File: src/rtl/uart_program_loader.sv
// Serial program loader: receives 0xA5, length, 16-bit words and checksum over an 8N1
// UART and streams the words into the instruction BSRAM while holding the CPU in reset.
module uart_program_loader #(
    parameter int CLK_HZ  = 27_000_000,
    parameter int BAUD    = 115_200,
    parameter int ADDR_W  = 11,
    parameter int TIMEOUT = CLK_HZ / 10
) (
    input  logic              clk,
    input  logic              rst,
    input  logic              uart_rx,
    output logic [ADDR_W-1:0] mem_addr,
    output logic [15:0]       mem_din,
    output logic              mem_we,
    output logic              cpu_hold,
    output logic              load_done,
    output logic              load_ok,
    output logic              load_err
);
    localparam int CPB   = CLK_HZ / BAUD;
    localparam int HALF  = CPB / 2;
    localparam int CNT_W = $clog2(CPB + 1);
    localparam int TO_W  = $clog2(TIMEOUT + 1);
    localparam int LEN_W = ADDR_W + 1;
    localparam logic [16:0] MAX_N = 17'(1) << ADDR_W;
    localparam logic [7:0] SYNC  = 8'hA5;

    typedef enum logic [1:0] {R_IDLE, R_START, R_DATA, R_STOP} rx_state_t;
    typedef enum logic [2:0] {IDLE, LEN_H, LEN_L, DATA_H, DATA_L, CSUM, DONE, ERR} state_t;

    rx_state_t        rx_state;
    logic             rx_m, rx_s, rx_prev;
    logic [CNT_W-1:0] bit_cnt;
    logic [2:0]       bit_idx;
    logic [7:0]       shreg;
    logic             byte_vld, frame_err;
    logic [7:0]       rx_byte;

    assign rx_byte = shreg;

    // Receiver: a start bit is confirmed at mid-bit, data and stop sampled one bit apart.
    always_ff @(posedge clk) begin
        if (rst) begin
            rx_m      <= 1'b1;
            rx_s      <= 1'b1;
            rx_prev   <= 1'b1;
            rx_state  <= R_IDLE;
            bit_cnt   <= '0;
            bit_idx   <= '0;
            shreg     <= '0;
            byte_vld  <= 1'b0;
            frame_err <= 1'b0;
        end else begin
            rx_m      <= uart_rx;
            rx_s      <= rx_m;
            rx_prev   <= rx_s;
            byte_vld  <= 1'b0;
            frame_err <= 1'b0;
            case (rx_state)
                R_IDLE: begin
                    bit_cnt <= '0;
                    bit_idx <= '0;
                    if (rx_prev && !rx_s) rx_state <= R_START;
                end
                R_START: begin
                    if (bit_cnt == CNT_W'(HALF - 1)) begin
                        bit_cnt  <= '0;
                        rx_state <= rx_s ? R_IDLE : R_DATA;
                    end else begin
                        bit_cnt <= bit_cnt + 1'b1;
                    end
                end
                R_DATA: begin
                    if (bit_cnt == CNT_W'(CPB - 1)) begin
                        bit_cnt <= '0;
                        shreg   <= {rx_s, shreg[7:1]};
                        bit_idx <= bit_idx + 1'b1;
                        if (bit_idx == 3'd7) rx_state <= R_STOP;
                    end else begin
                        bit_cnt <= bit_cnt + 1'b1;
                    end
                end
                R_STOP: begin
                    if (bit_cnt == CNT_W'(CPB - 1)) begin
                        bit_cnt   <= '0;
                        rx_state  <= R_IDLE;
                        byte_vld  <= rx_s;
                        frame_err <= !rx_s;
                    end else begin
                        bit_cnt <= bit_cnt + 1'b1;
                    end
                end
                default: rx_state <= R_IDLE;
            endcase
        end
    end

    state_t          state;
    logic [7:0]      len_h, hi, sum;
    logic [LEN_W-1:0] len, index, index_nxt;
    logic [TO_W-1:0] to_cnt;
    logic [15:0]     n16;
    logic            in_frame, timed_out;

    assign index_nxt = index + LEN_W'(1);
    assign n16       = {len_h, rx_byte};
    assign in_frame  = (state == LEN_H) || (state == LEN_L) || (state == DATA_H) ||
                       (state == DATA_L) || (state == CSUM);
    assign timed_out = in_frame && !byte_vld && (to_cnt == TO_W'(TIMEOUT - 1));

    always_ff @(posedge clk) begin
        if (rst) begin
            state     <= IDLE;
            len_h     <= '0;
            hi        <= '0;
            sum       <= '0;
            len       <= '0;
            index     <= '0;
            to_cnt    <= '0;
            mem_addr  <= '0;
            mem_din   <= '0;
            mem_we    <= 1'b0;
            cpu_hold  <= 1'b0;
            load_done <= 1'b0;
            load_ok   <= 1'b0;
            load_err  <= 1'b0;
        end else begin
            mem_we    <= 1'b0;
            load_done <= 1'b0;
            to_cnt    <= (!in_frame || byte_vld) ? '0 : to_cnt + 1'b1;
            if ((in_frame && frame_err) || timed_out) begin
                state    <= ERR;
                load_err <= 1'b1;
                cpu_hold <= 1'b0;
            end else if (byte_vld) begin
                case (state)
                    IDLE, DONE, ERR: begin
                        if (rx_byte == SYNC) begin
                            state    <= LEN_H;
                            cpu_hold <= 1'b1;
                            load_ok  <= 1'b0;
                            load_err <= 1'b0;
                        end
                    end
                    LEN_H: begin
                        len_h <= rx_byte;
                        state <= LEN_L;
                    end
                    LEN_L: begin
                        if (n16 == 16'd0 || {1'b0, n16} > MAX_N) begin
                            state    <= ERR;
                            load_err <= 1'b1;
                            cpu_hold <= 1'b0;
                        end else begin
                            len   <= LEN_W'(n16);
                            index <= '0;
                            sum   <= '0;
                            state <= DATA_H;
                        end
                    end
                    DATA_H: begin
                        hi    <= rx_byte;
                        sum   <= sum + rx_byte;
                        state <= DATA_L;
                    end
                    DATA_L: begin
                        // Registered, so the strobe lands one cycle after the low byte.
                        mem_we   <= 1'b1;
                        mem_din  <= {hi, rx_byte};
                        mem_addr <= index[ADDR_W-1:0];
                        index    <= index_nxt;
                        sum      <= sum + rx_byte;
                        state    <= (index_nxt == len) ? CSUM : DATA_H;
                    end
                    CSUM: begin
                        cpu_hold <= 1'b0;
                        if (rx_byte == sum) begin
                            state     <= DONE;
                            load_done <= 1'b1;
                            load_ok   <= 1'b1;
                        end else begin
                            state    <= ERR;
                            load_err <= 1'b1;
                        end
                    end
                    default: state <= IDLE;
                endcase
            end
        end
    end
endmodule

File: config.mk
export PLATFORM = ihp-sg13g2
export DESIGN_NAME = uart_program_loader
export DESIGN_NICKNAME = d
export VERILOG_FILES = /design/src/rtl/uart_program_loader.sv
export SDC_FILE = /design/constraint.sdc
export NUM_CORES = 1
export LEC_CHECK = 0
export BUFFER_PORTS_ARGS = -buffer_cell sg13g2_buf_2
export CORE_MARGIN = 20
export CORE_UTILIZATION = 65
export CTS_CLUSTER_DIAMETER = 60
export DETAILED_ROUTE_END_ITERATION = 12
export PLACE_DENSITY = 0.85
export SYNTH_ARGS = -nofsm -noshare
export SYNTH_HDL_FRONTEND = slang
export SYNTH_SLANG_ARGS = --single-unit
File: constraint.sdc
create_clock -name clk -period 3.9 [get_ports clk]
set_input_delay 0.195 -clock clk [delete_from_list [all_inputs] [get_ports clk]]
set_output_delay 0.195 -clock clk [all_outputs]
set_load 0.02 [all_outputs]
==> implementation parameters, run 1 <==
Parameter                              Value

Run status
  Outcome    finished with violations
  Failing checks    max-fanout violations

Pwr
  Lkg Pwr    approximately 0.36 µW
  Largest vdd supply drop    4.35 mV
  Total power density per cell area    roughly 230 nW/µm²

Routing
  Initial DRC count    361
  Length of the first detailed-routing pass in iterations    5
  Routed wire length    23.4 mm
  Via count    6143
  Antenna-violating nets left    0
  Vias/cell    roughly 5.9
  DRC    0
  DR WL/cell    22.6 µm

Timing
  Fin Clk Skew    0.0150 ns
  Final critical-path share of the clock period    0.524
  Aggregate negative setup slack    0 ns
  Min Clock Period, post-route    2.04 ns
  Number of hold violations in the final report    0
  Number of max-fanout violations in the final report    1
  Setup violators final    0
  Maximum achievable frequency    489 MHz
  Worst slew margin relative to its limit    0.811
  Total count of max-transition violations in the final report    0
  Unrepaired setup endpoints after global routing    false
  Tightest Pin Transition    0.473 ns

Final layout
  Final design instance area without fill    15600 µm²
  Filler Cell Count    ~830
  NumNets Final    1036
  Antenna diode count    0
  Layout overhead on the synthesized area    17.7%
  Share of post-route cells with drive strength above 1    0.0919

Critical path
  Crit path launch    frame_err$_SDFF_PP0_
  Data required time of the worst path    4.14 ns
  Kind of launch point of the worst setup path    register
  Crit Reg-Reg Startpoint    frame_err$_SDFF_PP0_
  Number of cell instances on the worst register-to-register path    9
  Highest fanout seen on the critical path    8
  Worst path arrival time    2.28 ns
  CP Class    register to register
  Endpoint class of the critical path    register

Floorplanning
  Die Ht    183 µm
  Core area    approximately 20000 µm²
  Full die area    33500 µm²
  Cell row count    37
  Total number of tap cells    0
  Horizontal die dimension    about 180 µm
  Starting density of the core    0.666
  I/O pin count    35

Logic synthesis
  Synthesized area per cell    15.8 µm²
  Synthesized cell area    around 13000 µm²
  Most frequently used flop master after synthesis    sg13g2_dfrbpq_1
  Fraction of the yosys area taken by sequential cells    0.483
  Number of storage elements in the synthesis netlist    131
  Number of library cell types mapped by synthesis    39
  Synthesized instance count    838
  Number of warnings reported in the yosys synthesis log    1

Global routing
  Pin count of the biggest net entering global routing    17
  GRT Util Overall    0.0945
  Overall overflow remaining after global route    0
  Via count of the first global-routing pass    6055
  Number of antenna violations at the first check in global routing    0
  First-pass GRT wire length    37.7 mm

CTS
  Post-CTS setup buffers    0
  Hold-fix buffer count after cts    2
  Worst-case clock buffer depth    3
  Clock slew at the register clock pins of the worst setup and hold paths    0.03 ns
  Sink count of the clock tree    131
  Number of gates given a new drive strength after cts    0
  H-Tree Depth    5
  Clock Root Buffer    sg13g2_buf_8
  Worst-skew pair later-pin latency    0.37 ns
  Clock tree from TritonCTS    built
  Clock buffers created by TritonCTS    49

Placement
  HPWL reported at the end of detailed placement    16.3 mm
  Placer Congestion    0.476
  Placed inst area    14100 µm²
  IO Port Bufs    34

Hold path
  Worst hold path type    register to register
  Min-Delay Path Depth    1
  Start point of the worst min-delay path    rx_m$_SDFF_PP1_

Run
  Number of max-cap violations    0
[flip-flops by register name (all words and copies together), names as in the netlist, 2 cells and up]
signal / count
rx_byte: 8
index: 12
state: 3
mem_din: 16
to_cnt: 22
len: 12
hi: 8
bit_cnt: 8
len_h: 8
mem_addr: 11
bit_idx: 3
sum: 8
rx_state: 2
[power breakdown]
part	internal, µW	switching [µW]
registers	1830	4.81
logic	12.1	36.9
clock network	1220	506
[cell usage in the layout, fill, tap and decap left out, types with 9 or more instances in the layout]
cell type        netlist  final
sg13g2_nor3_1         26     26
sg13g2_mux2_1         15     15
sg13g2_nor2_1         58     58
sg13g2_a21oi_1        87     87
sg13g2_and3_1          9      9
sg13g2_buf_1          42     53
sg13g2_a21o_1          9      9
sg13g2_xor2_1         21     21
sg13g2_nand2b_1       16     16
sg13g2_o21ai_1        41     41
sg13g2_nand4_1        17     17
sg13g2_a221oi_1       15     15
sg13g2_nor4_1         14     14
sg13g2_or2_1           9      9
sg13g2_buf_8           6     33
sg13g2_tiehi           1    131
sg13g2_inv_1          34     37
sg13g2_and4_1          9      9
sg13g2_dfrbpq_1      131    131
sg13g2_buf_16          2     16
sg13g2_and2_1         29     29
sg13g2_nand2_1       143    143
sg13g2_buf_2          11     34
sg13g2_nand3_1        23     23
sg13g2_xnor2_1        27     27
[final timing paths]
kind	end	slack (ns)
min	rx_s$_SDFF_PP1_	0.28
max	mem_din[13]$_SDFFE_PP0P_	1.86
max reg2reg	mem_din[13]$_SDFFE_PP0P_	1.86
min reg2reg	rx_s$_SDFF_PP1_	0.28
[area by class of cell]
class	instances	area, µm²	area share
clock inverters	3	16.3	0.00104
clock buffers	49	1500	0.0962
flip-flops and latches	131	6420	0.411
tie cells	131	951	0.0608
inverters	35	196	0.0125
multi-input cells	596	5820	0.372
repair buffers	89	726	0.0464
[synth_stat cells (all sizes together), types with 21 or more instances]
master,n,area [µm²]
nand2,144,1050
nor2,59,432
nor3,26,236
nand3,23,209
and2,30,274
dfrbpq,131,6420
inv,35,196
a21oi,88,804
o21ai,41,372
xnor2,27,392
buf,75,840
xor2,21,305
[through the flow]
step	setup WS [ns]	cells	total power [µW]	util	hold WS [ns]
final	1.86	1034	3600	0.784	0.284
after global routing	1.69	1034	3680	0.784	0.302
after CTS	1.88	1034	3610	0.784	0.286
after detailed placement	1.95	980	1890	0.706	0.271
after global placement	2.00	980	1890	0.706	0.268
after floorplan	2.38	968	1880	-	0.266
[metal layers]
layer	track usage	up-vias	routed length (µm)
Metal1	-	3192	-
Metal3	0.140	203	9820
Metal2	0.249	2748	12400
Metal4	0.00202	0	1180
Metal5	0	-	0
[critical path: stages (launching register included)]
cell,delay (ns)
sg13g2_dfrbpq_1,0.22
sg13g2_inv_1,0.09
sg13g2_nand2_1,0.18
sg13g2_nor3_1,0.39
sg13g2_buf_1,0.24
sg13g2_buf_1,0.18
sg13g2_buf_1,0.20
sg13g2_buf_1,0.21
sg13g2_nand2_1,0.13
sg13g2_a21oi_1,0.08
[cells by family after synthesis]
logic type	count (synthesis)	synth area share
mux	16	0.0220
xor+xnor	48	0.0525
other cells	1	0.000547
compound gates	156	0.116
flops	131	0.483
buf+inv	110	0.0780
simple gates	376	0.248
Note: power is estimated with default switching activity, not from simulation.
==> run 2, diff against run 1 <==
- CORE_UTILIZATION: 65 -> 61
- PLACE_DENSITY: 0.85 -> 0.8
- clock period: 3.9 -> 2 ns (I/O delays scaled with it)
==> implementation parameters, run 2 (same netlist as run 1, synthesis figures left out) <==
Parameter                              Value

CTS
  Worst-case clock buffer depth    3 (unchanged)
  Clock tree from TritonCTS    built
  H-Tree Depth    5 (unchanged)
  Sink count of the clock tree    131 (unchanged)
  Worst-skew pair later-pin latency    0.37 ns (about the same)
  Clock Root Buffer    sg13g2_buf_8
  Clock slew at the register clock pins of the worst setup and hold paths    0.03 ns (about the same)
  Clock buffers created by TritonCTS    49 (unchanged)
  Number of gates given a new drive strength after cts    0 (unchanged)

Timing
  Min Clock Period, post-route    1.69 ns (-0.358 ns)
  Maximum achievable frequency    593 MHz (+21%)
  Unrepaired setup endpoints after global routing    false
  Tightest Pin Transition    0.384 ns (-0.0891 ns)
  Number of max-fanout violations in the final report    1 (unchanged)
  Worst slew margin relative to its limit    0.847 (+0.0355)
  Fin Clk Skew    0.00713 ns (-0.00783 ns)
  Final critical-path share of the clock period    0.843 (+0.319)
  Aggregate negative setup slack    0 ns (unchanged)
  Number of hold violations in the final report    0 (unchanged)
  Setup violators final    0 (unchanged)
  Total count of max-transition violations in the final report    0 (unchanged)
  Post-route worst hold slack    0.258 ns (-0.0258 ns)

Critical path
  CP Class    register to register
  Endpoint of the worst register-to-register path    index[8]$_SDFFE_PP0P_
  Crit path launch    byte_vld$_SDFF_PP0_
  Kind of launch point of the worst setup path    register
  Data required time of the worst path    2.25 ns (-1.89 ns)
  Worst path arrival time    1.94 ns (-0.34 ns)
  Number of cell instances on the worst register-to-register path    9 (unchanged)
  End of the critical path    index[8]$_SDFFE_PP0P_
  Crit Reg-Reg Startpoint    byte_vld$_SDFF_PP0_
  Highest fanout seen on the critical path    8 (unchanged)
  Endpoint class of the critical path    register
  Slack of the worst reg-to-reg path    0.31 ns (-1.54 ns)

Floorplanning
  Cell row count    38 (+2.7%)
  Starting density of the core    0.627 (-0.0387)
  Full die area    35200 µm² (+5.1%)
  Total number of tap cells    0 (unchanged)
  Core area    21200 µm² (+6.2%)
  Die Ht    188 µm (+2.5%)
  I/O pin count    35 (unchanged)
  Horizontal die dimension    188 µm (+2.5%)

Routing
  Initial DRC count    270 (-25%)
  Routed wire length    22.4 mm (-3.9%)
  DRC    0 (unchanged)
  Metal3 wire length    9.72 mm (-1.0%)
  Length of routed wiring on Metal2    11.9 mm (-3.5%)
  Length of the first detailed-routing pass in iterations    5 (unchanged)
  Antenna-violating nets left    0 (unchanged)
  Vias/cell    5.77 (-2.9%)
  DR WL Metal4    782 µm (-34%)
  Via count    6051 (-1.5%)
  DR WL/cell    21.4 µm (-5.3%)

Final layout
  Leading cell types in the layout, fill and taps excluded    143 x sg13g2_nand2_1, 131 x sg13g2_dfrbpq_1, 131 x sg13g2_tiehi
  Sequential cell area    6420 µm² (unchanged)
  Leading cell type in the layout, fill and taps excluded    sg13g2_nand2_1
  Antenna diode count    0 (unchanged)
  Number of flip-flops in the largest register    22 (unchanged)
  Filler Cell Count    966 (+16%)
  Layout overhead on the synthesized area    18.6%
  Final std cells w/o fill    1049 (+1.5%)
  Largest registers in the final layout    to_cnt: 22 flops, mem_din: 16 flops
  Finished Core Util    0.744 (-0.0399)
  Most flop-heavy register    to_cnt
  Area occupied by multi-input gates    5820 µm² (unchanged)
  Share of post-route cells with drive strength above 1    0.0925 (+0.000593)
  NumNets Final    1051 (+1.4%)

Placement
  HPWL reported at the end of detailed placement    16.5 mm (+1.0%)
  Number of placed cells counting well taps    992 (+1.2%)
  IO Port Bufs    34 (unchanged)
  Placer Congestion    0.507 (+6.5%)

Pwr
  Lkg Pwr    0.424 µW (+17%)
  Total power density per cell area    443 nW/µm² (+92%)
  Largest vdd supply drop    9.50 mV (+120%)

Hold path
  Worst hold path type    input port to register
  Start point of the worst min-delay path    uart_rx

Global routing
  GRT Util Overall    0.0870 (-0.00754)
  First-pass GRT wire length    36.5 mm (-3.1%)
  Pin count of the biggest net entering global routing    17 (unchanged)
  Overall overflow remaining after global route    0 (unchanged)
  Via count of the first global-routing pass    6054 (-0.017%)
  Number of antenna violations at the first check in global routing    0 (unchanged)

Run status
  Outcome    finished with violations
  Failing checks    max-fanout violations

Run
  Number of max-cap violations    0 (unchanged)
[run 2: cell count changes in the layout (fill, tap and decap cells not counted), sizes merged]
cell | before | now
buf | 136 | 151
[run 2: cell type report]
class,count,share of cell area
clock buffer,49,0.0955
clock inverter,3,0.00104
timing repair buffer,104,0.0536
inverter,35,0.0124
multi-input combinational,596,0.370
sequential,131,0.408
tie,131,0.0604
[run 2: power by group]
group	internal [µW]	total [µW]	switching (µW)
clock network	2370	3310	943
registers	3560	3570	8.65
logic	24.5	93.5	68.9
[run 2: metal layers]
metal,vias to the layer above,GRT usage,part of all wire
Metal1,3234,-,-
Metal2,2672,0.222,0.53
Metal3,141,0.135,0.43
Metal4,4,0.000883,0.035
Metal5,-,0,0.00062
[run 2: timing repair]
action                                 CTS  global route
hold buffers                             2             0
setup buffers                            0             3
endpoints found under the hold margin    4             0
setup endpoints to repair                0             3
[run 2: worst min path at each step]
stage                 endpoint  depth (start not counted)
2_1_floorplan  rx_m$_SDFF_PP1_                          1
3_5_place_dp   rx_s$_SDFF_PP1_                          1
6_report       rx_m$_SDFF_PP1_                          3
3_3_place_gp   rx_m$_SDFF_PP1_                          2
5_1_grt        rx_m$_SDFF_PP1_                          3
4_1_cts        rx_m$_SDFF_PP1_                          3
[run 2: stage by stage]
step | power, µW | setup WS (ns) | instance area [µm²]
floorplan | 3660 | 0.482 | 14200
global placement | 3680 | 0.191 | 14200
detailed placement | 3680 | 0.132 | 14200
CTS | 7000 | 0.126 | 15700
global route | 7150 | 0.178 | 15700
finish | 6980 | 0.314 | 15700
[run 2: worst max-delay path: stages (launching register included)]
cell and delay [ns]:
sg13g2_dfrbpq_1 0.24, sg13g2_inv_1 0.13, sg13g2_and4_2 0.13, sg13g2_and4_1 0.13, sg13g2_o21ai_1 0.25, sg13g2_nand4_1 0.17
sg13g2_buf_4 0.13, sg13g2_buf_1 0.15, sg13g2_nor4_2 0.15, sg13g2_a21o_1 0.10
==> run 3, diff against run 2 <==
- clock period: 2 -> 1.7 ns (I/O delays scaled with it)
==> implementation parameters, run 3 (same netlist as run 1, synthesis figures left out) <==
Parameter                              Value

Global routing
  GRT Util Overall    0.0874 (+0.000467)
  Overall overflow remaining after global route    0 (unchanged)
  Via count of the first global-routing pass    6140 (+1.4%)
  First-pass GRT wire length    37.0 mm (+1.2%)
  Number of antenna violations at the first check in global routing    0 (unchanged)
  Pin count of the biggest net entering global routing    17 (unchanged)

CTS
  Clock Root Buffer    sg13g2_buf_8
  Worst-skew pair later-pin latency    0.37 ns (about the same)
  Clock tree from TritonCTS    built
  Clock buffers created by TritonCTS    49 (unchanged)
  Worst-case clock buffer depth    3 (unchanged)
  H-Tree Depth    5 (unchanged)
  Clock slew at the register clock pins of the worst setup and hold paths    0.02 ns (about the same)
  Post-CTS setup buffers    0 (unchanged)
  Sink count of the clock tree    131 (unchanged)

Hold path
  Worst hold path type    input port to register
  Min-Delay Path Depth    3 (unchanged)

Critical path
  Kind of launch point of the worst setup path    register
  Crit path launch    to_cnt[0]$_SDFF_PP0_
  Crit Reg-Reg Startpoint    to_cnt[0]$_SDFF_PP0_
  Highest fanout seen on the critical path    7 (-1)
  Slack of the worst reg-to-reg path    0.1 ns (-0.22 ns)
  Endpoint class of the critical path    register
  End of the critical path    index[8]$_SDFFE_PP0P_
  Number of cell instances on the worst register-to-register path    9 (unchanged)
  Endpoint of the worst register-to-register path    index[8]$_SDFFE_PP0P_
  Data required time of the worst path    1.95 ns (-0.30 ns)
  CP Class    register to register
  Worst path arrival time    1.85 ns (-0.09 ns)

Run
  Number of max-cap violations    0 (unchanged)

Floorplanning
  Total number of tap cells    0 (unchanged)
  Horizontal die dimension    188 µm (unchanged)
  Starting density of the core    0.627 (unchanged)
  I/O pin count    35 (unchanged)
  Die Ht    188 µm (unchanged)
  Core area    21200 µm² (unchanged)
  Full die area    35200 µm² (unchanged)
  Cell row count    38 (unchanged)

Final layout
  Most flop-heavy register    to_cnt
  Area occupied by multi-input gates    5820 µm² (about the same)
  Layout overhead on the synthesized area    19.6%
  Antenna diode count    0 (unchanged)
  Leading cell types in the layout, fill and taps excluded    143 x sg13g2_nand2_1, 131 x sg13g2_dfrbpq_1, 131 x sg13g2_tiehi
  Share of post-route cells with drive strength above 1    0.0968 (+0.00434)
  Largest registers in the final layout    to_cnt: 22 flops, mem_din: 16 flops
  Filler Cell Count    956 (-1.0%)
  Leading cell type in the layout, fill and taps excluded    sg13g2_nand2_1
  Sequential cell area    6420 µm² (unchanged)
  Number of flip-flops in the largest register    22 (unchanged)
  NumNets Final    1066 (+1.4%)

Timing
  Aggregate negative setup slack    0 ns (unchanged)
  Maximum achievable frequency    623 MHz (+5.0%)
  Tightest Pin Transition    0.387 ns (+0.00296 ns)
  Setup slack after layout    0.0954 ns (-0.219 ns)
  Fin Clk Skew    0.00689 ns (-0.000244 ns)
  Setup violators final    0 (unchanged)
  Final critical-path share of the clock period    0.944 (+0.101)
  Number of max-fanout violations in the final report    1 (unchanged)
  Number of hold violations in the final report    0 (unchanged)
  Min Clock Period, post-route    1.60 ns (-0.0810 ns)
  Unrepaired setup endpoints after global routing    false
  Worst slew margin relative to its limit    0.846 (-0.00118)
  Total count of max-transition violations in the final report    0 (unchanged)

Placement
  Placer Congestion    0.512 (+1.1%)
  HPWL reported at the end of detailed placement    16.6 mm (+0.71%)
  Place WS    0.0931 ns (-0.0387 ns)
  IO Port Bufs    34 (unchanged)

Pwr
  Largest vdd supply drop    7.46 mV (-21%)
  Lkg Pwr    0.418 µW (-1.4%)
  Total power density per cell area    518 nW/µm² (+17%)

Routing
  Initial DRC count    306 (+13%)
  Routed wire length    22.8 mm (+1.4%)
  Vias/cell    5.77 (about the same)
  Via count    6135 (+1.4%)
  Antenna-violating nets left    0 (unchanged)
  DRC    0 (unchanged)
  DR WL/cell    21.4 µm (about the same)
  Length of the first detailed-routing pass in iterations    5 (unchanged)

Run status
  Outcome    finished with violations
  Failing checks    max-fanout violations
## run 3: changes by cell type in the layout (fill, tap and decap cells not counted)
cell / previous run / this run
sg13g2_buf_8: 33 / 34
sg13g2_buf_1: 66 / 76
sg13g2_buf_2: 35 / 38
sg13g2_buf_4: 1 / 2
sg13g2_and4_1: 9 / 8
sg13g2_and4_2: 3 / 4
## run 3: area by class of cell
cell class                 instances  share of cell area
clock buffer                      49              0.0947
clock inverter                     3             0.00103
inverter                          35              0.0123
multi-input combinational        596               0.366
sequential                       131               0.404
tie                              131              0.0598
timing repair buffer             119              0.0618
## run 3: report_power, final
group	total [µW]	internal (µW)	switching, µW
Combinational	113	29.2	83.5
Sequential	4200	4190	10.8
Clock	3910	2790	1120
Total	8220	7010	1220
## run 3: how the worst min path moves through the flow
| stage | end | slack [ns] | start |
|---|---|---|---|
| final | rx_m$_SDFF_PP1_ | 0.25 | uart_rx |
| after global placement | rx_m$_SDFF_PP1_ | 0.25 | uart_rx |
| after detailed placement | rx_m$_SDFF_PP1_ | 0.26 | uart_rx |
| after CTS | rx_m$_SDFF_PP1_ | 0.24 | uart_rx |
| after global routing | rx_m$_SDFF_PP1_ | 0.24 | uart_rx |
| after floorplan | rx_m$_SDFF_PP1_ | 0.19 | uart_rx |
## run 3: routing by layer
layer	GRT usage	vias up	routed length, µm
Metal3	0.135	153	9730
Metal5	0	-	38
Metal1	-	3265	-
Metal4	0	11	835
Metal2	0.225	2706	12200
## run 3: worst max-delay path: stages (launching register included)
cell	delay (ns)
sg13g2_dfrbpq_1	0.21
sg13g2_and4_2	0.12
sg13g2_and2_2	0.11
sg13g2_and4_2	0.13
sg13g2_o21ai_1	0.20
sg13g2_nand4_1	0.20
sg13g2_buf_8	0.13
sg13g2_buf_1	0.12
sg13g2_nor4_2	0.16
sg13g2_a21o_1	0.10
## run 3: what timing repair did
item / CTS / global route
endpoints found under the hold margin: 3 / 0
setup endpoints to repair: 0 / 8
hold buffers: 2 / 0
resized for setup: 0 / 2
## run 3: per-stage QoR
stage	area [µm²]	total power (µW)	utilization	hold WS [ns]	instances
after floorplan	14200	4310	-	0.190	968
after global placement	14300	4330	0.677	0.253	1010
after detailed placement	14300	4330	0.677	0.255	1010
after CTS	15900	8250	0.750	0.237	1064
after global routing	15900	8430	0.751	0.239	1064
final	15900	8220	0.751	0.254	1064
